## src/rtl/uart_tx_if.sv

```systemverilog
// Parallel-side request and serial-side status bundle for the UART transmitter.
// The master modport faces the producer; the slave modport faces the transmit engine.
interface uart_tx_if #(
   parameter int DATA_WIDTH = 8
);
   logic [DATA_WIDTH-1:0] P_DATA;
   logic                  Data_Valid;
   logic                  PAR_EN;
   logic                  PAR_TYP;
   logic                  TX_OUT;
   logic                  Busy;
   logic                  TX_READY;

   modport master (
      output P_DATA, Data_Valid, PAR_EN, PAR_TYP,
      input  TX_OUT, Busy, TX_READY
   );

   modport slave (
      input  P_DATA, Data_Valid, PAR_EN, PAR_TYP,
      output TX_OUT, Busy, TX_READY
   );
endinterface

```

## src/rtl/uart_tx_core.sv

```systemverilog
// UART transmit engine: start, DATA_WIDTH bits LSB first, optional parity, one stop; CLK is the bit clock.
// Define UART_TX_HOLD_REG_EN to add a one-entry hold register for gapless back-to-back frames.
module uart_tx_core #(
   parameter int DATA_WIDTH = 8
) (
   input  logic    CLK,
   input  logic    RST,
   uart_tx_if.slave tx
);
   localparam int CW = $clog2(DATA_WIDTH);

   typedef enum logic [2:0] {IDLE, START, DATA, PARITY, STOP} state_t;

   state_t                state_q, state_d;
   logic [CW-1:0]         cnt_q, cnt_d;
   logic [DATA_WIDTH-1:0] data_q, data_d;
   logic                  par_en_q, par_en_d;
   logic                  par_typ_q, par_typ_d;
   logic                  tx_out_q, tx_out_d;
   logic                  busy_q, busy_d;
   logic                  tx_ready;
   logic                  accept;

`ifdef UART_TX_HOLD_REG_EN
   logic [DATA_WIDTH-1:0] hold_dat_q, hold_dat_d;
   logic                  hold_par_en_q, hold_par_en_d;
   logic                  hold_par_typ_q, hold_par_typ_d;
   logic                  hold_full_q, hold_full_d;

   assign tx_ready = ~hold_full_q;
`else
   assign tx_ready = ~busy_q;
`endif

   assign accept      = tx.Data_Valid & tx_ready;
   assign tx.TX_OUT   = tx_out_q;
   assign tx.Busy     = busy_q;
   assign tx.TX_READY = tx_ready;

   always_comb begin
      state_d   = state_q;
      cnt_d     = cnt_q;
      data_d    = data_q;
      par_en_d  = par_en_q;
      par_typ_d = par_typ_q;
`ifdef UART_TX_HOLD_REG_EN
      hold_dat_d     = hold_dat_q;
      hold_par_en_d  = hold_par_en_q;
      hold_par_typ_d = hold_par_typ_q;
      hold_full_d    = hold_full_q;
`endif

      case (state_q)
         IDLE: begin
            if (accept) begin
               state_d   = START;
               data_d    = tx.P_DATA;
               par_en_d  = tx.PAR_EN;
               par_typ_d = tx.PAR_TYP;
            end
         end
         START: begin
            state_d = DATA;
            cnt_d   = '0;
         end
         DATA: begin
            if (cnt_q == CW'(DATA_WIDTH - 1)) begin
               state_d = par_en_q ? PARITY : STOP;
            end else begin
               cnt_d = cnt_q + 1'b1;
            end
         end
         PARITY: state_d = STOP;
         STOP: begin
            state_d = IDLE;
`ifdef UART_TX_HOLD_REG_EN
            if (hold_full_q) begin
               state_d     = START;
               data_d      = hold_dat_q;
               par_en_d    = hold_par_en_q;
               par_typ_d   = hold_par_typ_q;
               hold_full_d = 1'b0;
            end else if (accept) begin
               state_d   = START;
               data_d    = tx.P_DATA;
               par_en_d  = tx.PAR_EN;
               par_typ_d = tx.PAR_TYP;
            end
`endif
         end
         default: state_d = IDLE;
      endcase

`ifdef UART_TX_HOLD_REG_EN
      // Mid-frame requests park in the hold register; IDLE/STOP accepts start directly.
      if (accept && state_q != IDLE && state_q != STOP) begin
         hold_dat_d     = tx.P_DATA;
         hold_par_en_d  = tx.PAR_EN;
         hold_par_typ_d = tx.PAR_TYP;
         hold_full_d    = 1'b1;
      end
`endif

      // Outputs are decoded from the next state so the line changes on the same edge.
      case (state_d)
         START:   tx_out_d = 1'b0;
         DATA:    tx_out_d = data_d[cnt_d];
         PARITY:  tx_out_d = par_typ_d ? ~^data_d : ^data_d;
         default: tx_out_d = 1'b1;
      endcase
      busy_d = (state_d != IDLE);
   end

   always_ff @(posedge CLK or negedge RST) begin
      if (!RST) begin
         state_q   <= IDLE;
         cnt_q     <= '0;
         data_q    <= '0;
         par_en_q  <= 1'b0;
         par_typ_q <= 1'b0;
         tx_out_q  <= 1'b1;
         busy_q    <= 1'b0;
      end else begin
         state_q   <= state_d;
         cnt_q     <= cnt_d;
         data_q    <= data_d;
         par_en_q  <= par_en_d;
         par_typ_q <= par_typ_d;
         tx_out_q  <= tx_out_d;
         busy_q    <= busy_d;
      end
   end

`ifdef UART_TX_HOLD_REG_EN
   always_ff @(posedge CLK or negedge RST) begin
      if (!RST) begin
         hold_dat_q     <= '0;
         hold_par_en_q  <= 1'b0;
         hold_par_typ_q <= 1'b0;
         hold_full_q    <= 1'b0;
      end else begin
         hold_dat_q     <= hold_dat_d;
         hold_par_en_q  <= hold_par_en_d;
         hold_par_typ_q <= hold_par_typ_d;
         hold_full_q    <= hold_full_d;
      end
   end
`endif
endmodule

```

## src/flat_wrapper.sv

```systemverilog
// flat-port wrapper written by rule: the top's interface ports become plain ports
module uart_tx_core_flat 
#(
   parameter int DATA_WIDTH = 8
)
  (CLK, RST, tx_P_DATA, tx_Data_Valid, tx_PAR_EN, tx_PAR_TYP, tx_TX_OUT, tx_Busy, tx_TX_READY);
  uart_tx_if #(.DATA_WIDTH(DATA_WIDTH)) tx_i ();
  input  logic CLK;
  input  logic RST;
  input wire logic [$bits(tx_i.P_DATA)-1:0] tx_P_DATA;
  input wire logic [$bits(tx_i.Data_Valid)-1:0] tx_Data_Valid;
  input wire logic [$bits(tx_i.PAR_EN)-1:0] tx_PAR_EN;
  input wire logic [$bits(tx_i.PAR_TYP)-1:0] tx_PAR_TYP;
  output wire logic [$bits(tx_i.TX_OUT)-1:0] tx_TX_OUT;
  output wire logic [$bits(tx_i.Busy)-1:0] tx_Busy;
  output wire logic [$bits(tx_i.TX_READY)-1:0] tx_TX_READY;
  assign tx_i.P_DATA = tx_P_DATA;
  assign tx_i.Data_Valid = tx_Data_Valid;
  assign tx_i.PAR_EN = tx_PAR_EN;
  assign tx_i.PAR_TYP = tx_PAR_TYP;
  assign tx_TX_OUT = tx_i.TX_OUT;
  assign tx_Busy = tx_i.Busy;
  assign tx_TX_READY = tx_i.TX_READY;
  uart_tx_core #(.DATA_WIDTH(DATA_WIDTH)) u_core (.CLK(CLK), .RST(RST), .tx(tx_i));
endmodule
```

## config.mk

```make
export PLATFORM = asap7
export DESIGN_NAME = uart_tx_core_flat
export DESIGN_NICKNAME = d
export VERILOG_FILES = /design/src/rtl/uart_tx_if.sv /design/src/rtl/uart_tx_core.sv /design/src/flat_wrapper.sv
export SDC_FILE = /design/constraint.sdc
export NUM_CORES = 1
export LEC_CHECK = 0
export ABC_CLOCK_PERIOD_IN_PS = 430
export BUFFER_PORTS_ARGS = -buffer_cell BUFx2_ASAP7_75t_R
export CELL_PAD_IN_SITES_DETAIL_PLACEMENT = 1
export CELL_PAD_IN_SITES_GLOBAL_PLACEMENT = 1
export CORE_AREA = 1 1 8.1 8.3
export CORNER = TC
export CTS_BUF_LIST = BUFx4_ASAP7_75t_R
export DETAILED_ROUTE_END_ITERATION = 12
export DIE_AREA = 0 0 9.1 9.3
export GPL_ROUTABILITY_DRIVEN = 0
export PLACE_DENSITY_LB_ADDON = 0.1
export SYNTH_ARGS = -nofsm -noshare
export SYNTH_HDL_FRONTEND = slang
export SYNTH_SLANG_ARGS = --single-unit
```

## constraint.sdc

```tcl
# times in ps, capacitances in fF
create_clock -name CLK -period 430 [get_ports CLK]
set_clock_uncertainty 10 [all_clocks]
set_input_delay 86 -clock CLK [delete_from_list [all_inputs] [get_ports CLK]]
set_output_delay 86 -clock CLK [all_outputs]
set_load 5 [all_outputs]
```

* Yosys cells after proc, flatten, opt, wreduce, memory -nomap -nowiden
Cells that the tools add are included.
** Cells by class
- Eq/ne operators :: 7
- Add/subtract/negate cells :: 1
- Multipliers :: 0
- Bitwise gates (word level) :: 2
- Muxes and demuxes :: 14
- $lt $le $gt $ge :: 1
- Reductions and logical operators :: 5
- Divide/modulo/power cells :: 0
- Shifts and indexed selects :: 0
** Operators with widths (number)
- $mux 8 :: 2
- $eq 3x2->1 const B :: 4
- $mux 3 :: 4
- $pmux 3 s4 :: 1
- $reduce_xnor 8->1 :: 1
- $reduce_xor 8->1 :: 1
- $eq 3x1->1 const B :: 2
- $pmux 3 s2 :: 1
- $lt 3x4->1 const B :: 1
- $mux 1 :: 4
- $add 3x1->3 const B :: 1
- $bmux 1 s3 :: 1
- $eq 3x3->1 const B :: 1
- $logic_not 3->1 :: 1
- $pmux 1 s3 :: 1
- $reduce_bool 3->1 :: 1
- $reduce_and 2->1 :: 1
- $and 1x1->1 :: 1
- $not 1->1 :: 1
** Word-level totals
- Input bits :: 13
- Word-level logic and storage cells :: 37
- Output and inout bits :: 3
- Bits in latches :: 0
- Flip-flop bits (word level) :: 18
- Bits in read-only memories :: 0
- RAM bits :: 0
- Memories :: 0

* Longest topological paths before layout
Gate-level depths: netlist (run 1).
- Depth after elaboration :: 7
- Depth in mapped cells :: 10

* Worst setup path before layout (run 1)
No wires, ideal clock.
- Kind :: register -> register
- From :: register u_core.busy_q, in the netlist u_core.tx.Busy
- To :: register u_core.tx_out_q, in the netlist u_core.tx.TX_OUT
- Data required time :: 411.4 ps
- Slack :: 83.8 ps
- Buffers on the path :: 0
- Stages on the path, launching flop included :: 8
- Data arrival time :: 327.6 ps
- Setup time :: 8.6 ps
- Cell sequence :: DFFASRHQNx1 INVx1 OR5x1 OR4x1 OA211x2 OAI22x1 AOI211x1 AO221x2
** Between the ends
- Word-level cells in the longest chain between the ends :: 7
- Elaborated cells on any way between the ends :: 17
- Classes of those cells :: 3 x eq/ne; 10 x mux; 2 x bitwise; 2 x reduce/logical
** RTL lines
- start, declared :: line uart_tx_core.sv:20 : logic busy_q, busy_d;
- start signal, assigned :: line uart_tx_core.sv:130 : busy_q <= busy_d;
- $not 1->1 * :: line uart_tx_core.sv:32 : assign tx_ready = ~busy_q;
- $and 1x1->1 * :: line uart_tx_core.sv:35 : assign accept = tx.Data_Valid & tx_ready;
- $mux 8 :: line uart_tx_core.sv:55 : if (accept) begin
- $mux 8 :: line uart_tx_core.sv:53 : case (state_q)
- $bmux 1 s3 (tied with other cells) :: line uart_tx_core.sv:107 : DATA: tx_out_d = data_d[cnt_d];
- $mux 1, on equally long branches :: line uart_tx_core.sv:107, uart_tx_core.sv:108
- $pmux 1 s3 * :: line uart_tx_core.sv:105 : case (state_d)
- via u_core.tx_out_d :: line uart_tx_core.sv:19 : logic tx_out_q, tx_out_d;
- end signal, assigned :: line uart_tx_core.sv:129 : tx_out_q <= tx_out_d;
- end, declared :: line uart_tx_core.sv:19
The timed path passes the listed nets; every way through them passes the cells marked *. The select of a mux whose other input is x is not followed.
A chain may end at the register's enable or synchronous reset.

* Final worst setup path (run 1)
- From :: register u_core.state_q[2]
- To :: register u_core.tx_out_q, in the netlist u_core.tx.TX_OUT
** Between the ends
- Word-level cells in the longest chain between the ends :: 5
- Elaborated cells on any way between the ends :: 19
- Classes of those cells :: 6 x eq/ne; 10 x mux; 3 x reduce/logical
** RTL lines
- start, declared :: line uart_tx_core.sv:14 : state_t state_q, state_d;
- start signal, assigned :: line uart_tx_core.sv:124 : state_q <= state_d;
- $logic_not 3->1 * :: line uart_tx_core.sv:53
- $mux 8 * :: line uart_tx_core.sv:53
- via u_core.data_d[3] :: line uart_tx_core.sv:16 : logic [DATA_WIDTH-1:0] data_q, data_d;
- $bmux 1 s3 (tied with other cells) :: line uart_tx_core.sv:107
- $mux 1, on equally long branches :: line uart_tx_core.sv:107, uart_tx_core.sv:108
- $pmux 1 s3 * :: line uart_tx_core.sv:105
- via u_core.tx_out_d :: line uart_tx_core.sv:19
Marked as above.

==> results of run 1 <==
## cell usage in the layout, fill, tap and decap left out
cell type    count
OA211x2          3
INVx2            2
AND4x2           1
OA31x2           1
AO21x1           7
AND3x1           4
INVx5            1
AO221x1          1
OR4x1            4
BUFx4            3
XNOR2x2          9
NOR2x1           1
AND5x2           1
OR5x1            6
AOI211x1         2
INVx1           15
AO32x1           3
NAND2x2          1
XNOR2x1          1
OAI22x1          1
OR4x2            1
AO31x2           1
OR2x2            8
XOR2x2           4
OA21x2           6
OR3x1            2
AND2x2           7
AOI21x1          2
NAND2x1          6
AND5x1           2
AND2x4           1
DFFASRHQNx1     18
AO221x2          1
TIEHIx1         18
BUFx2           15
AND4x1           1
## power by group
group | leakage (nW) | total, mW | internal, mW | switching [mW]
combinational | 9.76 | 0.272 | 0.151 | 0.121
sequential | 3.27 | 0.116 | 0.0852 | 0.0309
clock | 0.358 | 0.0284 | 0.0127 | 0.0156
## cell type report
cell class | count | area share [%]
clock buffers | 3 | 1.406
well taps | 52 | 6.961
flip-flops and latches | 18 | 31.33
multi-input cells | 88 | 47.66
repair buffers | 15 | 5.020
inverters | 18 | 4.016
tie cells | 18 | 3.614
## routing by layer
| metal | global-route usage [%] | wire length [µm] | vias up |
|---|---|---|---|
| M3 | 11.80 | 198 | 44 |
| M2 | 14.09 | 157 | 736 |
| M1 | - | - | 500 |
| M7 | 0 | 0 | - |
| M4 | 1.811 | 26 | 8 |
| M5 | 1.752 | 8 | 0 |
| M6 | 0 | 0 | 0 |
## stage by stage
step | util, % | worst slack (ps) | area (µm²)
floorplan | - | 83.78 | 19.92
global placement | 43.25 | 78.58 | 21.48
detailed placement | 43.25 | 71.94 | 21.48
CTS | 43.86 | 69.18 | 21.78
global route | 43.86 | 56.56 | 21.78
finish | 43.86 | 69.31 | 21.78
## flip-flops by register name (all words and copies together), names as in the netlist
signal	cells
u_core.data_q	8
u_core.tx.Busy	1
u_core.par_typ_q	1
u_core.tx.TX_OUT	1
u_core.state_q	3
u_core.par_en_q	1
u_core.cnt_q	3
## worst max path at each step
stage	slack (ps)	cells past startpoint	endpoint	startpoint
finish	69	7	u_core.tx.TX_OUT$_DFF_PN1_	u_core.state_q[2]$_DFF_PN0_
CTS	69	7	u_core.tx.TX_OUT$_DFF_PN1_	u_core.state_q[2]$_DFF_PN0_
global placement	79	7	u_core.tx.TX_OUT$_DFF_PN1_	u_core.state_q[2]$_DFF_PN0_
detailed placement	72	7	u_core.tx.TX_OUT$_DFF_PN1_	u_core.state_q[2]$_DFF_PN0_
floorplan	84	7	u_core.tx.TX_OUT$_DFF_PN1_	u_core.tx.Busy$_DFF_PN0_
global route	57	7	u_core.tx.TX_OUT$_DFF_PN1_	u_core.state_q[2]$_DFF_PN0_
## critical path: cells and delay by family, from the launching register on
family	cells	cell delay (ps)
DFF	1	104
AOI/OAI and AO/OA	1	33
buffers and inverters	1	26
and+or+nand+nor	3	125
xor gates and xnor gates	2	55
## cell families (layout without fill, tap and decap cells)
kind of cell,count (synthesis),in the layout,synth area share [%]
AND/OR/NAND/NOR,46,46,24.56
AO/OA/AOI/OAI,28,28,17.79
buffers and inverters,24,36,10.04
flip-flops,18,18,35.59
XOR/XNOR,14,14,11.79
other,1,18,0.2281
==> reports/qor.yml, run 1 <==
path_clk_slew_ps: 21
grt_pass1_wl_um: 633
cap_viol_max_count: 0
setup_tns_ps: 0
hold_violations: 0
antennaDiodeCount: 0
r2r_slack_ps: 69
num-fill-cells: 330
instances_no_fill: 212
fp.dieW_um: 9.100
fin_crit_sh_pct: 83.88
die_area_um2: 84.63
rsz0062_at_grt: "no"
synth.area.top_cells: "DFFASRHQNx1 (36%), XNOR2x2 (7.5%), OR2x2 (3.7%)"
wl_per_cell_um: 1.840
synth-seq-cells: 18
slew_headroom_pct: 66.68
clock-sinks: 18
path_class: "flip-flop to flip-flop"
io_buffers: 15
ys_warn_count: 1
regArea_um2: 6.823
cts_max_path_buffers: 2
routed_wl_um: 390
finalCriticalPeriod_ps: 360.7
crit_path_end_kind: "flip-flop"
r2r_end: "u_core.tx.TX_OUT$_DFF_PN1_"
p_total_mw: 0.4167
cp_slowest_stage_delay_ps: 104
htree_levels: 1
via_per_inst: 6.075
critPathMaxFanout: 14
ys_seq_area_share_pct: 35.59
numCtsBuffers: 3
synthFlopType: "DFFASRHQNx1"
start_kind: "flip-flop"
vias: 1288
synth_top_area_share_pct: 35.59
cts_tree: "done"
min_path_type: "input port to asynchronous set/reset pin"
whs_ps: 31.55
worstPathCellList: "INVx5, OR4x2, NAND2x1, AND2x4, XNOR2x2, XNOR2x1, AO221x2"
yosys-top-cells-count: "DFFASRHQNx1 (18), INVx1 (15), XNOR2x2 (9)"
synth_top_cell_by_area: "DFFASRHQNx1"
cts_hold_buffers: 0
cp.required_ps: 468
post-cts-setup-buffer-count: 0
fmax_mhz: 2772
syn_inst: 131
track_usage_pct: 6.048
io_pins: 16
ant_nets: 0
multi_input_area_um2: 10.38
synthArstFlopShare_pct: 100.0
coreArea_um2: 49.66
dp.cells: 209
firstDrtPassIters: 2
grt_pass1_vias: 1289
r2r-start: "u_core.state_q[2]$_DFF_PN0_"
die_y_um: 9.300
ir_worst_vdd_mv: 2.828
status: "finished, final reports clean"
postSynthAreaPerCell_um2: 0.1464
ys_types: 37
power_density_nw_per_um2: 19130
grt_max_degree: 19
root_buffer: "BUFx4"
drt_iter0_drc: 42
drive_gt1_share_pct: 41.25
worst_pin_slew_ps: 106.6
fp-row-count: 26
initial_core_util_pct: 38.61
worstPathArrival_ps: 399
yosysMostFrequentCell: "DFFASRHQNx1"
syn_area_um2: 19.17
critPathSlowestCell: "DFFASRHQNx1"
r2r_cells: 7
areaGrowthSynthToFinish_pct: 13.61
insertion_delay_ps: 51
route.detailed.drc: 0
nets: 175
overflow: 0
setup_viol: 0
p_leak_nw: 13.39
maxSlewViolCount: 0
post_cts.resized_instances: 0
dp_hpwl_um: 303.2
(Power assumes the default switching activity.)
==> inputs of run 2 (changes only) <==
- ABC_AREA: default -> 1
- ABC_CLOCK_PERIOD_IN_PS: 430 -> 350
- CORE_AREA: 1 1 8.1 8.3 -> 1 1 8 8.2
- DIE_AREA: 0 0 9.1 9.3 -> 0 0 9 9.2
- clock period: 430 -> 350 ps (I/O delays scaled with it)
==> run 2 against run 1 <==
  * First-iteration DRC count fell by 57%
  * Synthesized cell count grew 4.6%
  * Highest routed layer unchanged
  * Fmax is 9.0% higher
  * Cell count up 10%
  * Critical path type unchanged
  * Die area down 2.2%
  * Hold slack worse by 17 ps
==> reports/qor.yml, run 2 <==
status: "finished, final reports clean"
drive_gt1_share_pct: 32.97
instances_no_fill: 234
htree_levels: 1
maxSlewViolCount: 0
synth_top_cell_by_area: "DFFASRHQNx1"
track_usage_pct: 5.732
fin_crit_sh_pct: 94.58
coreArea_um2: 48.90
routed_wl_um: 342
r2r_cells: 10
synthArstFlopShare_pct: 100.0
r2r_end: "u_core.tx.TX_OUT$_DFF_PN1_"
final_common_cell: "INVx1"
ys_warn_count: 1
hold_violations: 0
synth-seq-cells: 18
cap_viol_max_count: 0
grt_pass1_vias: 1301
cts_tree: "done"
die_area_um2: 82.80
firstDrtPassIters: 3
m3_wirelength_um: 175
cts_max_path_buffers: 2
io_buffers: 15
crit_path_end_kind: "flip-flop"
finalCriticalPeriod_ps: 331.0
min_path_type: "input port to asynchronous set/reset pin"
dp.cells: 225
r2r-start: "u_core.state_q[0]$_DFF_PN0_"
synth.area.top_cells: "DFFASRHQNx1 (36%), AOI21x1 (11%), NOR2x1 (7.4%)"
ys_seq_area_share_pct: 36.17
io_pins: 16
yosys-top-cells-count: "INVx1 (24), AOI21x1 (18), DFFASRHQNx1 (18)"
fp-row-count: 26
rsz0062_at_grt: "no"
wl_m4_um: 22
yosysMostFrequentCell: "INVx1"
numCtsBuffers: 3
path_class: "flip-flop to flip-flop"
critPathSlowestCell: "DFFASRHQNx1"
insertion_delay_ps: 52
synth_top_area_share_pct: 36.17
num-fill-cells: 344
antennaDiodeCount: 0
worst_pin_slew_ps: 85.82
areaGrowthSynthToFinish_pct: 24.57
worstPathCellList: "BUFx3, NAND3x2, NOR2x2, BUFx3, AOI21x1, XOR2x2, XOR2x2, AOI21x1, NOR2x1, OAI21x1"
clock-sinks: 18
whs_ps: 14.38
grt_max_degree: 19
reg_top3: "u_core.data_q (8), u_core.cnt_q (3), u_core.state_q (3)"
ant_nets: 0
syn_area_um2: 18.87
wl_per_cell_um: 1.462
vias: 1203
die_y_um: 9.200
top_register: "u_core.data_q"
final_cell_mix: "INVx1 (23), AOI21x1 (18), DFFASRHQNx1 (18), TIEHIx1 (18), BUFx2 (15)"
postSynthAreaPerCell_um2: 0.1377
worstPathArrival_ps: 356
nets: 196
grt_pass1_wl_um: 597
start_kind: "flip-flop"
slew_headroom_pct: 73.18
place_ws_ps: -0.7009
route.detailed.drc: 0
fmax_mhz: 3021
via_per_inst: 5.141
path_clk_slew_ps: 22
cp.required_ps: 375
root_buffer: "BUFx4"
largest_reg_flops: 8
drt_iter0_drc: 18
r2r_slack_ps: 19
dp_hpwl_um: 284.4
synthFlopType: "DFFASRHQNx1"
setup_viol: 0
ys_types: 27
wl_m2_um: 134
initial_core_util_pct: 38.58
cp_slowest_stage_delay_ps: 70
overflow: 0
critPathMaxFanout: 11
worst_slack_ps: 18.98
fp.dieW_um: 9
syn_inst: 137
run 2: cell types whose count changed after synthesis, moves of 7 or more:
| cell | before | now |
|---|---|---|
| AOI21x1 | 2 | 18 |
| INVx1 | 15 | 24 |
| NOR2x1 | 1 | 16 |
| OAI21x1 | 0 | 7 |
| OR2x2 | 8 | 0 |
| XNOR2x2 | 9 | 1 |
run 2: worst max-delay path, delay by kind of cell, from the launching register on:
| family | cells | cell delay [ps] |
|---|---|---|
| AO/OA/AOI/OAI | 3 | 42 |
| XOR/XNOR | 2 | 62 |
| buffers and inverters | 2 | 62 |
| flip-flops | 1 | 70 |
| AND/OR/NAND/NOR | 3 | 64 |
run 2: cells by family (layout without fill, tap and decap cells):
kind of cell    Yosys count  count (layout)  synth area share (%)
flops                    18              18                 36.17
simple gates             49              49                 28.90
compound gates           33              33                 19.86
buf+inv                  27              55                 7.032
other cells               1              18                0.2318
xor+xnor                  9               9                 7.805
run 2: final cells by class:
class	instances	area, µm²	share of cell area, %
Clock buffer	3	0.3062	1.303
Clock inverter	1	0.05832	0.2481
Inverter	26	1.196	5.087
Multi-Input combinational cell	91	10.85	46.15
Sequential cell	18	6.823	29.03
Tap cell	52	1.516	6.452
Tie cell	18	0.7873	3.350
Timing Repair Buffer	25	1.968	8.375
run 2: per-layer routing:
| layer | vias to the layer above | global-route usage [%] | share of wire [%] |
|---|---|---|---|
| M5 | 0 | 1.931 | 2.6 |
| M3 | 36 | 11.78 | 51 |
| M6 | 0 | 0 | 0 |
| M1 | 497 | - | - |
| M7 | - | 0 | 0 |
| M4 | 8 | 1.786 | 6.4 |
| M2 | 662 | 12.33 | 39 |
run 2: worst max path at each step:
stage                                     start                    endpoint  slack (ps)  depth (start not counted)
global placement    u_core.state_q[0]$_DFF_PN0_  u_core.tx.TX_OUT$_DFF_PN1_           2                         10
finish              u_core.state_q[0]$_DFF_PN0_  u_core.tx.TX_OUT$_DFF_PN1_          19                         10
floorplan              u_core.tx.Busy$_DFF_PN0_  u_core.tx.TX_OUT$_DFF_PN1_          -8                         10
detailed placement  u_core.state_q[0]$_DFF_PN0_  u_core.tx.TX_OUT$_DFF_PN1_        -0.7                         10
global route        u_core.state_q[0]$_DFF_PN0_  u_core.tx.TX_OUT$_DFF_PN1_         0.4                         11
CTS                 u_core.state_q[0]$_DFF_PN0_  u_core.tx.TX_OUT$_DFF_PN1_           1                         10
run 2: repair_timing:
action	CTS	global route
hold buffers	0	0
endpoints found under the setup margin	0	1
gates resized for setup	0	1
hold endpoints to repair	0	0
setup buffers	0	5
run 2: stage by stage:
| stage | area (µm²) | util, % | TNS, ps |
|---|---|---|---|
| 2_1_floorplan | 19.79 | - | -8.033 |
| 3_3_place_gp | 22.69 | 46.39 | 0 |
| 3_5_place_dp | 22.69 | 46.39 | -0.7009 |
| 4_1_cts | 23.05 | 47.14 | 0 |
| 5_1_grt | 23.50 | 48.06 | 0 |
| 6_report | 23.50 | 48.06 | 0 |
Power of run 2 is left out: the tool's default activity adds up to more than one toggle a clock period on the data nets, which glitch-free logic cannot reach.
==> inputs of run 3 (changes only) <==
- CORE_AREA: 1 1 8 8.2 -> 1 1 7.4 7.6
- DIE_AREA: 0 0 9 9.2 -> 0 0 8.4 8.6
==> run 3 against run 2 <==
  * Non-clock buffer count rose by 1
  * Routed wire length rose by 0.58%
  * Clock-buffer cell count is the same
  * First-iteration DRC count is 28% lower
  * Hold slack gained 0.50 ps
  * Worst setup slack lost 6.3 ps
  * Die area decreased by 13%
  * Design area up 0.99%
  * Sequential share of layout area shrank 0.29 points
  * Flip-flop and latch count stayed put
  * Critical endpoint unchanged
  * Largest cell class unchanged
==> reports/qor.yml, run 3 (synthesized netlist as in run 2, its figures left out) <==
root_buffer: "BUFx4"
routed_wl_um: 344
place_ws_ps: -13.29
largest_reg_flops: 8
instances_no_fill: 232
wl_per_cell_um: 1.483
numCtsBuffers: 3
cp.required_ps: 374
worstPathArrival_ps: 361
finalCriticalPeriod_ps: 337.3
use_m2_pct: 14.32
critPathSlowestCell: "DFFASRHQNx1"
cp_slowest_stage_delay_ps: 83
dp.cells: 219
r2r_slack_ps: 13
overflow: 0
grt_busiest_layer: "M2"
grt_max_degree: 19
worst_pin_slew_ps: 85.24
clock-sinks: 18
cts_max_path_buffers: 2
cts_hold_buffers: 0
dp_hpwl_um: 274.8
track_usage_pct: 6.492
status: "finished, final reports clean"
slew_headroom_pct: 73.36
final_common_cell: "INVx1"
vias: 1245
firstDrtPassIters: 3
drt_iter0_drc: 13
crit_path_frequent_cell: "NOR2x1"
antennaDiodeCount: 0
worst_slack_ps: 12.66
rsz0062_at_grt: "no"
path_clk_slew_ps: 21
nets: 198
cap_viol_max_count: 0
path_class: "flip-flop to flip-flop"
setup_tns_ps: 0
multi_input_area_um2: 10.99
use_m3_pct: 13.18
maxSlewViolCount: 0
die_area_um2: 72.24
final_cell_mix: "INVx1 (23), AOI21x1 (18), DFFASRHQNx1 (18), TIEHIx1 (18), BUFx2 (15)"
io_pins: 16
regArea_um2: 6.823
route.detailed.drc: 0
setup_viol: 0
whs_ps: 14.89
areaGrowthSynthToFinish_pct: 25.81
hold_violations: 0
fin_crit_sh_pct: 96.38
cts_tree: "done"
grt_pass1_wl_um: 590
via_per_inst: 5.366
worstPathCellList: "NAND3x2, BUFx3, NOR3x1, NOR2x1, XOR2x2, NAND2x1, NAND3x1, AOI21x1, NOR2x1, OAI21x1"
top_register: "u_core.data_q"
start_kind: "flip-flop"
critPathMaxFanout: 6
reg_top3: "u_core.data_q (8), u_core.cnt_q (3), u_core.state_q (3)"
coreArea_um2: 41.29
ant_nets: 0
num-fill-cells: 307
htree_levels: 1
fp-row-count: 24
insertion_delay_ps: 52
use_m4_pct: 1.716
io_buffers: 15
min_path_type: "input port to asynchronous set/reset pin"
grt_pass1_vias: 1306
die_y_um: 8.600
fp.dieW_um: 8.400
fmax_mhz: 2964
crit_path_end_kind: "flip-flop"
initial_core_util_pct: 45.69
drive_gt1_share_pct: 33.70
## run 3: cell count changes in the layout (fill, tap and decap cells not counted), sizes merged
cell  delta
NOR2     +1
BUF      +1
## run 3: final timing paths
kind	from	to	cells past startpoint
worst max-delay path	u_core.state_q[0]$_DFF_PN0_	u_core.tx.TX_OUT$_DFF_PN1_	10
worst min-delay path	RST	u_core.tx.Busy$_DFF_PN0_	1
worst max register to register	u_core.state_q[0]$_DFF_PN0_	u_core.tx.TX_OUT$_DFF_PN1_	10
worst min register to register	u_core.cnt_q[2]$_DFF_PN0_	u_core.cnt_q[2]$_DFF_PN0_	3
max in group asynchronous	RST	u_core.tx.TX_OUT$_DFF_PN1_	1
min in group CLK	tx_PAR_EN	u_core.par_en_q$_DFFE_PN0P_	2
## run 3: layout make-up
cell class	instances	share of cell area [%]
Tie cell	18	3.317
Sequential cell	18	28.75
Timing Repair Buffer	26	9.152
Tap cell	48	5.897
Multi-Input combinational cell	92	46.31
Inverter	26	5.037
Clock inverter	1	0.2457
Clock buffer	3	1.290
## run 3: timing repair
item | 4_1_cts | 5_1_grt
resized for setup | 0 | 2
gates cloned | 1 | 0
setup buffers | 2 | 6
pin swaps | 1 | 3
setup endpoints to repair | 1 | 1
## run 3: worst max-delay path, delay by kind of cell, from the launching register on
family	cells	cell delay, ps
simple gates	6	134
flops	1	83
xor+xnor	1	35
buf+inv	1	29
compound gates	2	27
## run 3: routing by layer
layer / wire length (µm) / vias up / share of wire [%]
M1: - / 501 / -
M2: 130 / 682 / 38
M3: 180 / 45 / 52
M4: 19 / 17 / 5.5
M5: 13 / 0 / 3.8
M6: 0 / 0 / 0
M7: 0 / - / 0
## run 3: through the flow
stage	cell area (µm²)	utilization [%]
floorplan	19.79	-
global placement	22.39	54.24
detailed placement	22.39	54.24
CTS	23.02	55.76
global route	23.74	57.49
finish	23.74	57.49
Power of run 3 is left out for the same reason.
